--- src/rtl/mul_seq_pkg.sv ---
// Shared types and constants for the sequential shift-and-add multiplier.
package mul_seq_pkg;

    localparam int MUL_W    = 32;
    localparam int MUL_ITER = 32;
    localparam int CNT_W    = 6;

    typedef enum logic [1:0] {
        IDLE = 2'd0,
        RUN  = 2'd1,
        DONE = 2'd2
    } state_t;

endpackage

--- src/rtl/mul_seq32_rca32.sv ---
// Plain 32-bit ripple-carry adder: one full-adder cell per bit, carry-in tied low.
module mul_seq32_rca32 #(
    parameter int W = 32
) (
    input  logic [W-1:0] a,
    input  logic [W-1:0] b,
    output logic [W-1:0] res,
    output logic         c_out
);

    logic [W:0] cy;

    // Carry ripples LSB to MSB through the full-adder cells.
    always_comb begin
        cy    = '0;
        res   = '0;
        for (int i = 0; i < W; i++) begin
            res[i]  = a[i] ^ b[i] ^ cy[i];
            cy[i+1] = (a[i] & b[i]) | (cy[i] & (a[i] ^ b[i]));
        end
        c_out = cy[W];
    end

endmodule

--- src/rtl/mul_seq32.sv ---
// Sequential 32x32->64 unsigned multiplier. One shared ripple adder is stepped
// over 32 iterations; P holds the running high half and the shifting multiplier.
module mul_seq32
    import mul_seq_pkg::*;
#(
    parameter bit ZERO_BYPASS = 1'b1
) (
    input  logic                 clk,
    input  logic                 rst_n,
    input  logic                 in_valid,
    output logic                 in_ready,
    input  logic [MUL_W-1:0]     a,
    input  logic [MUL_W-1:0]     b,
    output logic                 out_valid,
    input  logic                 out_ready,
    output logic [2*MUL_W-1:0]   result,
    output logic                 busy
);

    state_t                state_q, state_nxt;
    logic [MUL_W-1:0]      m_q;
    logic [2*MUL_W-1:0]    p_q;
    logic [CNT_W-1:0]      cnt_q;

    logic [MUL_W-1:0]      addend;
    logic [MUL_W-1:0]      sum;
    logic                  carry;
    logic                  accept;
    logic                  zero_op;
    logic                  last_iter;

    // Adder runs every RUN cycle; a clear LSB simply adds zero.
    assign addend    = p_q[0] ? m_q : '0;
    assign accept    = in_valid && (state_q == IDLE);
    assign zero_op   = ZERO_BYPASS && ((a == '0) || (b == '0));
    assign last_iter = (cnt_q == CNT_W'(MUL_ITER - 1));

    mul_seq32_rca32 #(.W(MUL_W)) u_rca (
        .a     (p_q[2*MUL_W-1:MUL_W]),
        .b     (addend),
        .res   (sum),
        .c_out (carry)
    );

    // State register.
    always_ff @(posedge clk or negedge rst_n) begin
        if (!rst_n) state_q <= IDLE;
        else        state_q <= state_nxt;
    end

    // Next-state logic.
    always_comb begin
        state_nxt = state_q;
        case (state_q)
            IDLE: if (accept)    state_nxt = zero_op ? DONE : RUN;
            RUN:  if (last_iter) state_nxt = DONE;
            DONE: if (out_ready) state_nxt = IDLE;
            default:             state_nxt = IDLE;
        endcase
    end

    // Datapath: load on accept, shift-add one multiplier bit per RUN cycle.
    always_ff @(posedge clk or negedge rst_n) begin
        if (!rst_n) begin
            m_q   <= '0;
            p_q   <= '0;
            cnt_q <= '0;
        end else begin
            case (state_q)
                IDLE: if (accept) begin
                    m_q   <= a;
                    cnt_q <= '0;
                    p_q   <= zero_op ? '0 : {{MUL_W{1'b0}}, b};
                end
                RUN: begin
                    p_q   <= {carry, sum, p_q[MUL_W-1:1]};
                    cnt_q <= cnt_q + 1'b1;
                end
                default: ;
            endcase
        end
    end

    // Handshake outputs decode from state only, so no input-to-output paths.
    always_comb begin
        in_ready  = (state_q == IDLE);
        out_valid = (state_q == DONE);
        busy      = (state_q != IDLE);
        result    = p_q;
    end

endmodule

--- config.mk ---
export PLATFORM = ihp-sg13g2
export DESIGN_NAME = mul_seq32
export DESIGN_NICKNAME = d
export VERILOG_FILES = /design/src/rtl/mul_seq_pkg.sv /design/src/rtl/mul_seq32_rca32.sv /design/src/rtl/mul_seq32.sv
export SDC_FILE = /design/constraint.sdc
export NUM_CORES = 1
export LEC_CHECK = 0
export BUFFER_PORTS_ARGS = -buffer_cell sg13g2_buf_4
export CAP_MARGIN = 20
export CORE_MARGIN = 20
export CORE_UTILIZATION = 47
export CTS_BUF_LIST = sg13g2_buf_8
export CTS_CLUSTER_DIAMETER = 80
export CTS_CLUSTER_SIZE = 6
export DETAILED_ROUTE_END_ITERATION = 6
export PLACE_DENSITY = 0.78
export SLEW_MARGIN = 20
export SYNTH_ARGS = -nofsm -noshare
export SYNTH_HDL_FRONTEND = slang
export SYNTH_SLANG_ARGS = --single-unit
--- constraint.sdc ---
create_clock -name clk -period 3 [get_ports clk]
set_input_delay 0.15 -clock clk [delete_from_list [all_inputs] [get_ports clk]]
set_output_delay 0.15 -clock clk [all_outputs]
set_load 0.005 [all_outputs]
--- ihp-sg13g2_excerpts/config.mk ---
# From ihp-sg13g2/config.mk (excerpt)
# A value set with ?= is a default, which the design's own settings replace.
export DONT_USE_CELLS += \
sg13g2_lgcp_1 \
sg13g2_sighold \
sg13g2_slgcp_1 \
sg13g2_dfrbp_2
export IO_PLACER_V ?= Metal2
export IO_PLACER_H ?= Metal3
export MIN_ROUTING_LAYER    ?= Metal2
export MAX_ROUTING_LAYER    ?= Metal5
--- ihp-sg13g2_excerpts/tech.lef ---
# From ihp-sg13g2/lef/sg13g2_tech.lef (excerpt)
LAYER Metal1
  TYPE ROUTING ;
  DIRECTION HORIZONTAL ;
  PITCH 0.42 ;
  WIDTH 0.16 ;
END Metal1
LAYER Metal2
  TYPE ROUTING ;
  DIRECTION VERTICAL ;
  PITCH 0.48 ;
  WIDTH 0.20 ;
END Metal2
LAYER Metal3
  TYPE ROUTING ;
  DIRECTION HORIZONTAL ;
  PITCH 0.42 ;
  WIDTH 0.20 ;
END Metal3
LAYER Metal4
  TYPE ROUTING ;
  DIRECTION VERTICAL ;
  PITCH 0.48 ;
  WIDTH 0.20 ;
END Metal4
LAYER Metal5
  TYPE ROUTING ;
  DIRECTION HORIZONTAL ;
  PITCH 0.42 ;
  WIDTH 0.20 ;
END Metal5
# From ihp-sg13g2/lef/sg13g2_stdcell.lef (excerpt)
SITE CoreSite
  CLASS CORE ;
  SIZE 0.48 BY 3.78 ;
END CoreSite
--- ihp-sg13g2_excerpts/setRC.tcl ---
# From ihp-sg13g2/setRC.tcl (excerpt)
# Resistance in kohm and capacitance in pF, per um of wire. Final timing uses extracted values instead.
set_layer_rc -layer Metal2 -resistance 2.53519E-03 -capacitance 1.69121E-04
set_layer_rc -layer Metal3 -resistance 1.54329E-03 -capacitance 1.82832E-04
set_layer_rc -layer Metal4 -resistance 6.31424E-04 -capacitance 1.66454E-04
set_layer_rc -layer Metal5 -resistance 6.84051E-04 -capacitance 8.57431E-05
set_wire_rc -signal -resistance 2.07259E-03 -capacitance 1.73072E-04
set_wire_rc -clock -resistance 2.48603E-03 -capacitance 1.44812E-04
--- ihp-sg13g2_excerpts/cells.lib ---
/* Excerpt of the cell library that the flow read, with its values unchanged. It holds, for a
   selection of cell families, the type with the most total area after synthesis of run 1. It also
   covers part of the worst setup path after synthesis of run 1. Some of that path's arcs have their
   delay table, with only the index points near the path's slews and loads. Where several tables fit
   an arc's edges, the slowest sets its delay; tables that set no delay on this path are left out.
   Other cells, attributes and tables are omitted. */
/* ihp-sg13g2/lib/sg13g2_stdcell_typ_1p20V_25C.lib */
library (sg13g2_stdcell_typ_1p20V_25C) {
  delay_model : table_lookup;
  capacitive_load_unit (1,pf);
  leakage_power_unit : "1pW";
  time_unit : "1ns";
  voltage_unit : "1V";
  nom_temperature : 25;
  nom_voltage : 1.2;
  operating_conditions (sg13g2_stdcell_typ_1p20V_25C) {
    process : 1;
    temperature : 25;
    voltage : 1.2;
  }
  lu_table_template (TIMING_DELAY_7x7ds1) {
    variable_1 : input_net_transition;
    variable_2 : total_output_net_capacitance;
  }
  cell (sg13g2_a221oi_1) {
    area : 14.5152;
    pin (Y) {
      direction : "output";
      function : "!((A1*A2)+(B1*B2)+C1)";
      timing () {
        related_pin : "B2";
        timing_sense : negative_unate;
        timing_type : combinational;
        when : "(A1 * !A2 * B1 * !C1)";
        cell_rise (TIMING_DELAY_7x7ds1) {
          index_1 ("0.0186, 0.0966, 0.174");
          index_2 ("0.001, 0.0234, 0.039");
          values ( \
            "0.107336, 0.3069, 0.444153", \
            "0.136267, 0.33759, 0.475176", \
            "0.157489, 0.364341, 0.502094" \
          );
        }
      }
    }
    pin (A1) {
      direction : "input";
      capacitance : 0.00296655;
      rise_capacitance : 0.00294125;
      fall_capacitance : 0.00299185;
    }
    pin (A2) {
      direction : "input";
      capacitance : 0.00300247;
      rise_capacitance : 0.00305076;
      fall_capacitance : 0.00295419;
    }
    pin (B1) {
      direction : "input";
      capacitance : 0.00292453;
      rise_capacitance : 0.00291621;
      fall_capacitance : 0.00293285;
    }
    pin (B2) {
      direction : "input";
      capacitance : 0.00302059;
      rise_capacitance : 0.00308525;
      fall_capacitance : 0.00295594;
    }
    pin (C1) {
      direction : "input";
      capacitance : 0.0028559;
      rise_capacitance : 0.00293337;
      fall_capacitance : 0.00277843;
    }
  }
  cell (sg13g2_a22oi_1) {
    area : 10.8486;
    cell_leakage_power : 138.865;
    pin (Y) {
      direction : "output";
      function : "!((A1*A2)+(B1*B2))";
    }
    pin (A1) {
      direction : "input";
      capacitance : 0.00310361;
      rise_capacitance : 0.00308057;
      fall_capacitance : 0.00312665;
    }
    pin (A2) {
      direction : "input";
      capacitance : 0.00309569;
      rise_capacitance : 0.00314706;
      fall_capacitance : 0.00304433;
    }
    pin (B1) {
      direction : "input";
      capacitance : 0.00303787;
      rise_capacitance : 0.00317505;
      fall_capacitance : 0.0029007;
    }
    pin (B2) {
      direction : "input";
      capacitance : 0.00301539;
      rise_capacitance : 0.00307879;
      fall_capacitance : 0.002952;
    }
  }
  cell (sg13g2_and3_1) {
    area : 12.7008;
    pin (X) {
      direction : "output";
      function : "(A*B*C)";
      timing () {
        related_pin : "B";
        timing_sense : positive_unate;
        timing_type : combinational;
        cell_fall (TIMING_DELAY_7x7ds1) {
          index_1 ("0.0186, 0.0966");
          index_2 ("0.001, 0.0234, 0.039");
          values ( \
            "0.0656577, 0.1233, 0.158554", \
            "0.102498, 0.161188, 0.196473" \
          );
        }
      }
    }
    pin (A) {
      direction : "input";
      capacitance : 0.00253572;
      rise_capacitance : 0.0025286;
      fall_capacitance : 0.00254283;
    }
    pin (B) {
      direction : "input";
      capacitance : 0.00251441;
      rise_capacitance : 0.00255653;
      fall_capacitance : 0.00247229;
    }
    pin (C) {
      direction : "input";
      capacitance : 0.00252248;
      rise_capacitance : 0.00257661;
      fall_capacitance : 0.00246835;
    }
  }
  cell (sg13g2_buf_4) {
    area : 14.5152;
    pin (X) {
      direction : "output";
      function : "A";
      timing () {
        related_pin : "A";
        timing_sense : positive_unate;
        timing_type : combinational;
        cell_rise (TIMING_DELAY_7x7ds1) {
          index_1 ("0.0186, 0.0966");
          index_2 ("0.001, 0.0936, 0.156");
          values ( \
            "0.0708627, 0.146472, 0.190494", \
            "0.112562, 0.189354, 0.233147" \
          );
        }
      }
    }
    pin (A) {
      direction : "input";
      capacitance : 0.00370215;
      rise_capacitance : 0.0038592;
      fall_capacitance : 0.00354511;
    }
  }
  cell (sg13g2_dfrbpq_1) {
    area : 48.9888;
    cell_leakage_power : 510.516;
    pin (Q) {
      direction : "output";
      function : "IQ";
      timing () {
        related_pin : "CLK";
        timing_sense : non_unate;
        timing_type : rising_edge;
        cell_fall (TIMING_DELAY_7x7ds1) {
          index_1 ("0.0186, 0.0966");
          index_2 ("0.001, 0.0234, 0.039");
          values ( \
            "0.154285, 0.209118, 0.243731", \
            "0.191894, 0.246853, 0.281603" \
          );
        }
      }
    }
    pin (CLK) {
      direction : "input";
      capacitance : 0.00276968;
      rise_capacitance : 0.00296935;
      fall_capacitance : 0.00253673;
    }
    pin (D) {
      direction : "input";
      capacitance : 0.00141962;
      rise_capacitance : 0.00140953;
      fall_capacitance : 0.00142972;
    }
    pin (RESET_B) {
      direction : "input";
      capacitance : 0.00508666;
      rise_capacitance : 0.00509659;
      fall_capacitance : 0.00507838;
    }
    ff (IQ,IQN) {
      clear : "RESET_B'";
      clocked_on : "CLK";
      next_state : "D";
    }
  }
  cell (sg13g2_o21ai_1) {
    area : 9.072;
    cell_leakage_power : 126.64;
    pin (Y) {
      direction : "output";
      function : "!((A1+A2)*B1)";
      timing () {
        related_pin : "A2";
        timing_sense : negative_unate;
        timing_type : combinational;
        cell_fall (TIMING_DELAY_7x7ds1) {
          index_1 ("0.0966, 0.174");
          index_2 ("0.001, 0.0234");
          values ( \
            "0.0625656, 0.168741", \
            "0.0752713, 0.197652" \
          );
        }
      }
    }
    pin (A1) {
      direction : "input";
      capacitance : 0.00337155;
      rise_capacitance : 0.00346418;
      fall_capacitance : 0.00327892;
    }
    pin (A2) {
      direction : "input";
      capacitance : 0.0033406;
      rise_capacitance : 0.00352754;
      fall_capacitance : 0.00315366;
    }
    pin (B1) {
      direction : "input";
      capacitance : 0.00320963;
      rise_capacitance : 0.00329962;
      fall_capacitance : 0.00311964;
    }
  }
  cell (sg13g2_or2_1) {
    area : 9.072;
    pin (X) {
      direction : "output";
      function : "(A+B)";
      timing () {
        related_pin : "B";
        timing_sense : positive_unate;
        timing_type : combinational;
        cell_fall (TIMING_DELAY_7x7ds1) {
          index_1 ("0.0186, 0.0966, 0.174");
          index_2 ("0.001, 0.0234, 0.039");
          values ( \
            "0.0860163, 0.150795, 0.186651", \
            "0.117977, 0.183621, 0.219802", \
            "0.140645, 0.207804, 0.244218" \
          );
        }
      }
    }
    pin (A) {
      direction : "input";
      capacitance : 0.00246875;
      rise_capacitance : 0.0024593;
      fall_capacitance : 0.00247819;
    }
    pin (B) {
      direction : "input";
      capacitance : 0.00229712;
      rise_capacitance : 0.00234896;
      fall_capacitance : 0.00224527;
    }
  }
  cell (sg13g2_xnor2_1) {
    area : 14.5152;
    cell_leakage_power : 194.767;
    pin (Y) {
      direction : "output";
      function : "!(A^B)";
    }
    pin (A) {
      direction : "input";
      capacitance : 0.00562179;
      rise_capacitance : 0.00565498;
      fall_capacitance : 0.0055886;
    }
    pin (B) {
      direction : "input";
      capacitance : 0.00508831;
      rise_capacitance : 0.00510961;
      fall_capacitance : 0.00506701;
    }
  }
}
Cells and area after synthesis of run 1, for the excerpt's cell types

Instances and area:

| cell type        | count | area (µm²) |
|---|---|---|
| dfrbpq_1         | 104   | 5094.8 |
| a22oi_1          | 72    | 781.1 |
| xnor2_1          | 49    | 711.2 |
| o21ai_1          | 67    | 607.8 |
| or2_1            | 17    | 154.2 |
| a221oi_1         | 8     | 116.1 |
| and3_1           | 7     | 88.9 |
| buf_4            | 4     | 58.1 |
| other types (27) | 410   | 3841.1 |
| total            | 738   | 11453.4 |

Cell delays on the worst setup path before layout of run 1

No wires, ideal clock.

Path kind: register -> register
Clock arrival at the launching flip-flop: 0.0000 ns

Arc by arc:

| cell type | arc    | transitions | input transition (ns) | fanout | load (pF) | arc delay (ns) |
|---|---|---|---|---|---|---|
| dfrbpq_1  | CLK->Q | rise->fall  | 0.0000                | 6      | 0.0218    | 0.1962 |
| a21o_1    | A2->X  | fall->fall  | 0.0741                | 2      | 0.0057    | 0.1365 |
| a221oi_1  | B2->Y  | fall->rise  | 0.0359                | 2      | 0.0065    | 0.1630 |
| o21ai_1   | A2->Y  | rise->fall  | 0.1508                | 2      | 0.0050    | 0.0924 |
| and4_1    | C->X   | fall->fall  | 0.0556                | 2      | 0.0064    | 0.1054 |
| o21ai_1   | A1->Y  | fall->rise  | 0.0343                | 1      | 0.0039    | 0.0927 |
| buf_4     | A->X   | rise->rise  | 0.0804                | 8      | 0.0262    | 0.1247 |
| a22oi_1   | B2->Y  | rise->fall  | 0.0452                | 2      | 0.0052    | 0.0619 |
| and3_1    | B->X   | fall->fall  | 0.0878                | 1      | 0.0030    | 0.1034 |
| a221oi_1  | A2->Y  | fall->rise  | 0.0235                | 1      | 0.0027    | 0.1354 |
| buf_2     | A->X   | rise->rise  | 0.1048                | 7      | 0.0218    | 0.1285 |
| nand4_1   | D->Y   | rise->fall  | 0.0579                | 1      | 0.0024    | 0.1076 |
| and4_1    | C->X   | fall->fall  | 0.0683                | 2      | 0.0060    | 0.1109 |
| o21ai_1   | A2->Y  | fall->rise  | 0.0333                | 3      | 0.0091    | 0.1214 |
| a221oi_1  | B2->Y  | rise->fall  | 0.1274                | 1      | 0.0022    | 0.0941 |
| or2_1     | B->X   | fall->fall  | 0.0665                | 1      | 0.0014    | 0.1069 |

Data arrival time: 1.8809 ns
Data required time: 2.8807 ns
Setup slack: 0.9998 ns

==> out/results.txt, run 1 <==
Worst Hold Class: input pin to register
Die ar.: 38500 µm²
Lkg Pwr: 697 nW
Fin. Hold Viols: 0
R2R Path End: result[63]
Final Instance Count excl. Fillers: 898
Setup bufs post-CTS: 0
TritonRoute pass-1 iters: 4
Cell variety after synth: 35
Core box area: 23500 µm²
Hpwl dp: 19500 µm
CTS tree: done
Area grow syn2layout: 19.6%
Final Net Count: 960
Hold depth: 3
Die width: 196 µm
Skew final: 0.00427 ns
Critical-path cell list: buf_1 > nand2_1 > xor2_1 > nor3_2 > and4_1 > o21ai_1 > a22oi_1 > and3_1 > a221oi_1 > nand4_1 > and4_1 > o21ai_1 > a221oi_1 > or2_1
Avg Cell Area, Syn: 15.5 µm²
First-pass GRT wire length: 37200 µm
Primary FF master, synth: dfrbpq_1
# IOs: 135
Cell family with most CP delay: compound AO/OA/AOI/OAI gates
Root buffer cell: buf_8
Crit share post-route: 89.5%
Fillers: 1294
Slowest CP cell: a221oi_1
YS warnings: 1
Buf+Inv Stages, Crit Path: 1
Share of cells above drive strength 1: 17.7%
DRC: 0
MaxCap Viol Count: 0
Die height: 196 µm
Site row count: 40
Synth Register Bits: 104
Pins over their fanout limit: 1
Crit path max fanout: 8
Peak Freq: 0.372 GHz
Placed instance count: 873
Via density: 6.15
CTS max path bufs: 2
Input/output buffers: 134
Synthesized area: 11500 µm²
Ant. Diodes: 0
Largest net degree at the start of global routing: 17
Vias: 5522
Total Routed Length: 23900 µm
Slew Limit Headroom: 82.9%
Maximum vdd drop: 8.60 mV
Finish-stage setup viols: 0
Tap Cells: 0
Vias in the first global route: 5649
Power Dens Cells: 482 nW/µm²
Worst endpoint required time: 3.12 ns
Worst Reg-to-Reg Cells: 14
Clk sink count: 104
Clk pin slew, worst setup/hold paths: 0.03 ns
Worst Setup Start Kind: register
Final ANT Viol Nets: 0
Gp weighted congestion: 0.583
Avg WL per Cell: 26.7 µm
Max incr delay on CP: 0.38 ns
Post-cts gate resize count: 0
Slew @ Worst Pin: 0.428 ns
Beginning of the worst hold path: b[21]
CP endpoint kind: register
Status: finished, violations left
Type of the worst setup path: register to register
Worst EP arrival: 2.81 ns
Hold endpoint: result[21]
Grt total ovfl: 0
Reg-to-reg critical path startpoint: result[0]
H-Tree Depth: 4
RSZ-0062 raised after global routing: false
Cts hold-fix bufs: 0
Register area share after synthesis: 44.5%
GRT Util Overall: 8.24%
Worst R2R Setup Slack: 0.31 ns
Drt first-iter violations: 254
Post-synth net total: 806
Failing checks: fanout limit
Total CTS buffers: 17
Fin crit period: 2.69 ns
Area post-placement: 13300 µm²
Slew Limit Fails: 0
Initial antenna violation count: 0
Starting Density: 48.7%
Worst-Skew Late Latency: 0.23 ns
Syn Inst Count: 738
Total negative slack: 0 ns
Final instance area: 13700 µm²
==> Yosys cell counts, drive strengths merged (11+ instances only) <==
| master | count | share of area [%] |
|---|---|---|
| nor2 | 32 | 2.0 |
| nand4 | 12 | 1.1 |
| buf | 59 | 5.0 |
| or2 | 17 | 1.3 |
| nor4 | 19 | 1.8 |
| mux2 | 33 | 5.2 |
| xor2 | 13 | 1.6 |
| xnor2 | 49 | 6.2 |
| nor3 | 15 | 1.4 |
| and2 | 11 | 0.87 |
| o21ai | 67 | 5.3 |
| a22oi | 72 | 6.8 |
| a21oi | 24 | 1.9 |
| a21o | 15 | 1.7 |
| nand2 | 67 | 4.3 |
| dfrbpq | 104 | 44 |
| nand3 | 19 | 1.5 |
| inv | 76 | 3.6 |
==> worst max path at each step <==
stage | startpoint | to | cells after the start
2_1_floorplan | result[32] | result[63] | 15
3_3_place_gp | result[0] | result[63] | 14
3_5_place_dp | result[0] | result[63] | 14
4_1_cts | result[0] | result[63] | 14
5_1_grt | result[0] | result[63] | 14
6_report | result[0] | result[63] | 14
==> tightest hold or removal path, cell delays in order <==
cell and delay [ns]:
buf_4 0.06, inv_1 0.03, o21ai_1 0.05
==> logic make-up (layout without fill, tap and decap cells) <==
family | after synthesis | in the layout | share of synthesized area, %
compound gates | 186 | 186 | 16.8
simple gates | 218 | 218 | 17.0
xor+xnor | 62 | 62 | 7.86
mux | 33 | 33 | 5.23
buf+inv | 135 | 295 | 8.65
flops | 104 | 104 | 44.5
==> cells in the final DEF, fill, tap and decap left out, drive strengths merged, types with 17 or more instances in the layout <==
| master | instances |
|---|---|
| nor4 | 19 |
| mux2 | 33 |
| buf | 211 |
| o21ai | 67 |
| nand3 | 19 |
| a22oi | 72 |
| or2 | 17 |
| xnor2 | 49 |
| dfrbpq | 104 |
| nor2 | 32 |
| inv | 84 |
| a21oi | 24 |
| nand2 | 67 |
==> per-layer routing <==
layer / global-route usage [%] / routed length (µm)
Metal4: 0 / 489
Metal2: 19.5 / 12200
Metal5: 0 / 0
Metal3: 14.0 / 11300
==> registers in the layout, indices dropped and copies added (netlist names) <==
signal / count
m_q: 32
result: 64
state_q: 2
cnt_q: 6
==> final cells by class <==
type	count	area [µm²]	share of cell area, %
Multi-Input combinational cell	499	5370	39.2
Clock buffer	17	401	2.93
Inverter	76	415	3.03
Timing Repair Buffer	194	2380	17.4
Sequential cell	104	5090	37.2
Clock inverter	8	43.5	0.318
==> stage by stage <==
stage / utilization, % / hold slack (ns) / power, mW / setup slack [ns]
finish: 58.3 / 0.0915 / 6.61 / 0.315
detailed placement: 56.4 / 0.291 / 5.86 / 0.366
global route: 58.3 / 0.0690 / 7.03 / 0.0503
CTS: 58.3 / 0.0700 / 6.64 / 0.325
floorplan: - / 0.247 / 4.94 / 1.00
global placement: 56.4 / 0.286 / 5.79 / 0.514
==> power breakdown <==
part | total [mW] | switching (mW) | internal [mW]
Sequential | 3.35 | 0.527 | 2.82
Combinational | 2.49 | 1.20 | 1.29
Clock | 0.763 | 0.341 | 0.421
Total | 6.61 | 2.07 | 4.53
No activity file was read; power rests on OpenSTA's default activity.
==> inputs of run 2 (changes only) <==
--- a/config.mk
+++ b/config.mk
@@ -13,7 +13,8 @@
 export CTS_CLUSTER_DIAMETER = 80
 export CTS_CLUSTER_SIZE = 6
 export DETAILED_ROUTE_END_ITERATION = 6
-export PLACE_DENSITY = 0.78
+export GPL_TIMING_DRIVEN = 0
+export PLACE_DENSITY_LB_ADDON = 0.08
 export SLEW_MARGIN = 20
 export SYNTH_ARGS = -nofsm -noshare
 export SYNTH_HDL_FRONTEND = slang
==> run 2 against run 1 <==
The flow still finishes with violations (fanout limit). Sequential power decreased by 4%. Sequential share of layout area is 1.3 points lower. Via count rose by 7.2%. Clock power is 2% higher. Final cell count increased by 5.1%. First-iteration DRC count up 39%. Die area stayed put. Non-clock buffer count grew 46. Combinational power up 16%. Critical path depth grew 2. Register-to-register slack worse by 0.04 ns. Largest power group unchanged.
==> out/results.txt, run 2 (synthesis results as in run 1) <==
DRC: 0
Area grow syn2layout: 23.9%
Largest net degree at the start of global routing: 17
Post-layout power: 6.90 mW
Final WS setup: 0.273 ns
CP endpoint kind: register
Psw: 2.22 mW
Finish-stage setup viols: 0
CTS max path bufs: 2
WL Metal4: 845 µm
Worst Hold Class: input pin to register
RSZ-0062 raised after global routing: false
Worst-Skew Late Latency: 0.23 ns
Total CTS buffers: 17
Net Sw Frac: 32.2%
H-Tree Depth: 4
Core box area: 23500 µm²
Tap Cells: 0
Power Dens Cells: 486 nW/µm²
Vias in the first global route: 6107
Slew Limit Headroom: 88.9%
GRT Util Overall: 9.63%
Avg WL per Cell: 29.1 µm
Maximum vdd drop: 7.78 mV
Worst Setup Start Kind: register
Wl on Metal2: 14300 µm
Slew Limit Fails: 0
Status: finished, violations left
CP dominant cell by count: buf_1
Die width: 196 µm
Slew @ Worst Pin: 0.277 ns
Total Routed Length: 27500 µm
Fin. Hold Viols: 0
First-pass GRT wire length: 42700 µm
Fin crit period: 2.73 ns
Max reg flops: 64
Utilization after layout: 60.3%
Most frequent cells in the layout: buf_4, dfrbpq_1, buf_1
Hpwl dp: 22500 µm
Slowest CP cell: dfrbpq_1
Crit path max fanout: 8
Share of cells above drive strength 1: 18.9%
Worst endpoint required time: 3.11 ns
Most common cell after layout, fill and taps aside: buf_4
Total negative slack: 0 ns
TritonRoute pass-1 iters: 4
Failing checks: fanout limit
Vias: 5921
Hold slack final: 0.0937 ns
Max incr delay on CP: 0.22 ns
Internal power: 4.68 mW
Root buffer cell: buf_8
Via density: 6.27
Crit share post-route: 90.9%
Gp weighted congestion: 0.602
Final Net Count: 1006
Initial antenna violation count: 0
Setup WS pre-CTS: 0.0896 ns
Skew final: 0.00480 ns
MaxCap Viol Count: 0
Final ANT Viol Nets: 0
Ant. Diodes: 0
Top Layer Used: Metal5
Clk sink count: 104
Die height: 196 µm
Combinational share of power: 42.1%
Reg power frac: 46.7%
# IOs: 135
Grt total ovfl: 0
Die ar.: 38500 µm²
Input/output buffers: 134
Critical-path cell list: buf_8 > buf_2 > buf_16 > buf_1 > buf_1 > buf_1 > buf_1 > buf_1 > buf_1 > buf_2 > buf_1 > buf_1 > nand3_1 > o21ai_1 > nand4_1 > nand3_1
Lkg Pwr: 677 nW
Pins over their fanout limit: 1
Fillers: 1255
Drt first-iter violations: 354
CTS tree: done
Clk pin slew, worst setup/hold paths: 0.03 ns
Starting Density: 48.7%
DR WL Metal3: 12300 µm
Peak Freq: 0.367 GHz
Type of the worst setup path: register to register
Site row count: 40
Worst EP arrival: 2.84 ns
Clock power share: 11.3%
-- run 2: final timing paths --
check,end,slack [ns],from,cells after the start
setup / recovery,result[62],0.27,result[0],16
hold / removal,result[3],0.09,b[3],3
setup reg to reg,result[62],0.27,result[0],16
hold reg to reg,cnt_q[5],0.31,cnt_q[5],1
max in group asynchronous,result[17],2.04,rst_n,5
min in group asynchronous,result[30],0.40,rst_n,3
-- run 2: per-stage QoR --
step / area, µm² / instances
floorplan: 11500 / 738
global placement: 13400 / 872
detailed placement: 13700 / 919
CTS: 14200 / 944
global route: 14200 / 944
finish: 14200 / 944
-- run 2: timing repair --
action	CTS	global route
gates resized for setup	0	2
setup buffers	0	0
setup endpoints to repair	0	4
hold buffers	0	0
-- run 2: worst max-delay path, delay by kind of cell (launching register included) --
family          cells  cell delay (ns)
compound gates      1             0.06
simple gates        3             0.32
buf+inv            12             2.02
flops               1             0.22
-- run 2: per-layer routing --
| layer | GRT usage (%) | vias up |
|---|---|---|
| Metal1 | - | 3045 |
| Metal2 | 24.3 | 2737 |
| Metal3 | 15.2 | 137 |
| Metal4 | 0.0459 | 2 |
| Metal5 | 0 | - |
-- run 2: final cells by class --
type,instances,area (µm²),area share [%]
plain buffers,59,575,4.05
repair buffers,181,2290,16.1
flip-flops and latches,104,5090,35.9
multi-input cells,499,5370,37.8
clock inverters,8,43.5,0.307
clock buffers,17,401,2.83
inverters,76,415,2.93
-- run 2: power groups by stage --
stage / sequential, mW / combinational, mW / clock (mW)
2_1_floorplan: 3.12 / 1.82 / 0
3_3_place_gp: 3.22 / 2.72 / 0
3_5_place_dp: 3.24 / 2.90 / 0
4_1_cts: 3.22 / 2.92 / 0.789
5_1_grt: 3.29 / 3.21 / 0.838
6_report: 3.22 / 2.90 / 0.777
==> inputs of run 3 (changes only) <==
--- a/config.mk
+++ b/config.mk
@@ -6,10 +6,9 @@
 export NUM_CORES = 1
 export LEC_CHECK = 0
 export BUFFER_PORTS_ARGS = -buffer_cell sg13g2_buf_4
-export CAP_MARGIN = 20
+export CAP_MARGIN = 5
 export CORE_MARGIN = 20
 export CORE_UTILIZATION = 47
-export CTS_BUF_LIST = sg13g2_buf_8
 export CTS_CLUSTER_DIAMETER = 80
 export CTS_CLUSTER_SIZE = 6
 export DETAILED_ROUTE_END_ITERATION = 6
==> run 3 against run 2 <==
The flow still finishes with violations (fanout limit). First-iteration DRC count shrank 15%. Hold slack lost 0.069 ns. Sequential share of layout area down 0.90 points. Register-to-register slack gained 0.03 ns. Final cell count is 0.11% higher. Largest cell class unchanged. Non-clock buffer count grew 1. Maximum frequency up 1.2%.
==> out/results.txt, run 3 (synthesis results as in run 1) <==
Status: finished, violations left
Failing checks: fanout limit
Power Dens Cells: 505 nW/µm²
Initial antenna violation count: 0
Hold depth: 3
Ant. Diodes: 0
Worst EP arrival: 2.88 ns
Clk sink count: 104
Hold slack final: 0.0243 ns
Buf+Inv Stages, Crit Path: 12
Worst Setup Start Kind: register
Slew @ Worst Pin: 0.311 ns
Skew final: 0.00639 ns
Total Routed Length: 27600 µm
Fin. Hold Viols: 0
GRT Util Overall: 9.72%
Gp weighted congestion: 0.602
Slowest CP cell: dfrbpq_1
Worst-Skew Late Latency: 0.31 ns
Peak Freq: 0.371 GHz
Crit path max fanout: 8
Avg WL per Cell: 29.3 µm
Die ar.: 38500 µm²
CTS tree: done
Max reg flops: 64
Starting Density: 48.7%
R2R Path End: result[62]
Most frequent cells in the layout: buf_4, dfrbpq_1, buf_1
Die height: 196 µm
Finish-stage setup viols: 0
Slew Limit Headroom: 87.6%
Via density: 6.30
Critical-path cell list: buf_8 > buf_2 > buf_16 > buf_1 > buf_1 > buf_1 > buf_1 > buf_1 > buf_1 > buf_2 > buf_1 > buf_1 > nand3_1 > o21ai_1 > nand4_1 > nand3_1
Share of cells above drive strength 1: 18.8%
CP endpoint kind: register
Worst Reg-to-Reg Cells: 16
Hold endpoint: result[2]
Final Net Count: 1007
Worst endpoint required time: 3.18 ns
MaxCap Viol Count: 0
Beginning of the worst hold path: b[2]
Lkg Pwr: 666 nW
Final ANT Viol Nets: 0
Largest net degree at the start of global routing: 17
Area grow syn2layout: 27.1%
Post-layout power: 7.36 mW
Total negative slack: 0 ns
Most common cell after layout, fill and taps aside: buf_4
First-pass GRT wire length: 42800 µm
Die width: 196 µm
CTS max path bufs: 2
Crit share post-route: 89.8%
Pins over their fanout limit: 1
TritonRoute pass-1 iters: 5
Root buffer cell: buf_8
DRC: 0
Max incr delay on CP: 0.22 ns
Fin crit period: 2.69 ns
Worst R2R Setup Slack: 0.31 ns
H-Tree Depth: 4
Reg-to-reg critical path startpoint: result[0]
Vias: 5957
Worst Hold Class: input pin to register
Critical path depth: 16
Grt total ovfl: 0
Slew Limit Fails: 0
Vias in the first global route: 6108
Clk pin slew, worst setup/hold paths: 0.03 ns
Maximum vdd drop: 13.5 mV
Drt first-iter violations: 302
# IOs: 135
Input/output buffers: 134
Hpwl dp: 22500 µm
Core box area: 23500 µm²
CP dominant cell by count: buf_1
Site row count: 40
Cell family with most CP delay: buffers and inverters
Tap Cells: 0
Total CTS buffers: 17
RSZ-0062 raised after global routing: false
Type of the worst setup path: register to register
==> run 3: cell types whose count changed in the layout (fill, tap and decap cells not counted), sizes merged <==
cell / previous run / this run
dlygate4sd3: 0 / 1
==> run 3: routing by layer <==
layer   vias up  routed length (µm)  track usage [%]
Metal5        -                   0                0
Metal4        0                 836           0.0459
Metal3      159               12300             15.2
Metal1     3054                   -                -
Metal2     2744               14500             24.7
==> run 3: final cells by class <==
cell class / count / area (µm²)
Inverter: 76 / 415
Multi-Input combinational cell: 499 / 5370
Fill cell: 1229 / 8960
Clock inverter: 8 / 43.5
Timing Repair Buffer: 182 / 2310
Clock buffer: 17 / 749
Buffer: 59 / 575
Sequential cell: 104 / 5090
==> run 3: how the worst max path moves through the flow <==
stage	startpoint	endpoint	slack, ns
finish	result[0]	result[62]	0.31
floorplan	result[32]	result[63]	1.0
global placement	result[32]	result[63]	0.68
global route	result[0]	result[62]	0.06
detailed placement	result[0]	result[62]	0.09
CTS	result[0]	result[62]	0.09
==> run 3: per-stage QoR <==
stage	setup slack [ns]	area [µm²]	cells	utilization, %
final	0.306	14600	945	61.9
after global routing	0.0571	14600	945	61.9
after CTS	0.0935	14500	944	61.8
after detailed placement	0.0896	13700	919	58.4
after global placement	0.679	13400	872	57.0
after floorplan	1.00	11500	738	-
==> run 3: power breakdown <==
group | total, mW | internal [mW] | switching, mW
Clock | 1.23 | 0.807 | 0.425
Combinational | 2.90 | 1.44 | 1.46
Sequential | 3.22 | 2.82 | 0.398
Total | 7.36 | 5.07 | 2.29
==> run 3: worst reg2reg max path, stage by stage, from the launching register on <==
cell      delay (ns)
dfrbpq_1        0.22
buf_8           0.10
buf_2           0.15
buf_16          0.11
buf_1           0.19
buf_1           0.16
buf_1           0.20
buf_1           0.17
buf_1           0.20
buf_1           0.17
buf_2           0.17
buf_1           0.16
buf_1           0.21
nand3_1         0.12
o21ai_1         0.06
nand4_1         0.13
nand3_1         0.07
==> run 3: what timing repair did <==
| action | 4_1_cts | 5_1_grt |
|---|---|---|
| hold buffers | 0 | 1 |
| setup buffers | 0 | 0 |
| hold endpoints to repair | 0 | 1 |
| endpoints found under the setup margin | 0 | 4 |
| gates resized for setup | 0 | 2 |
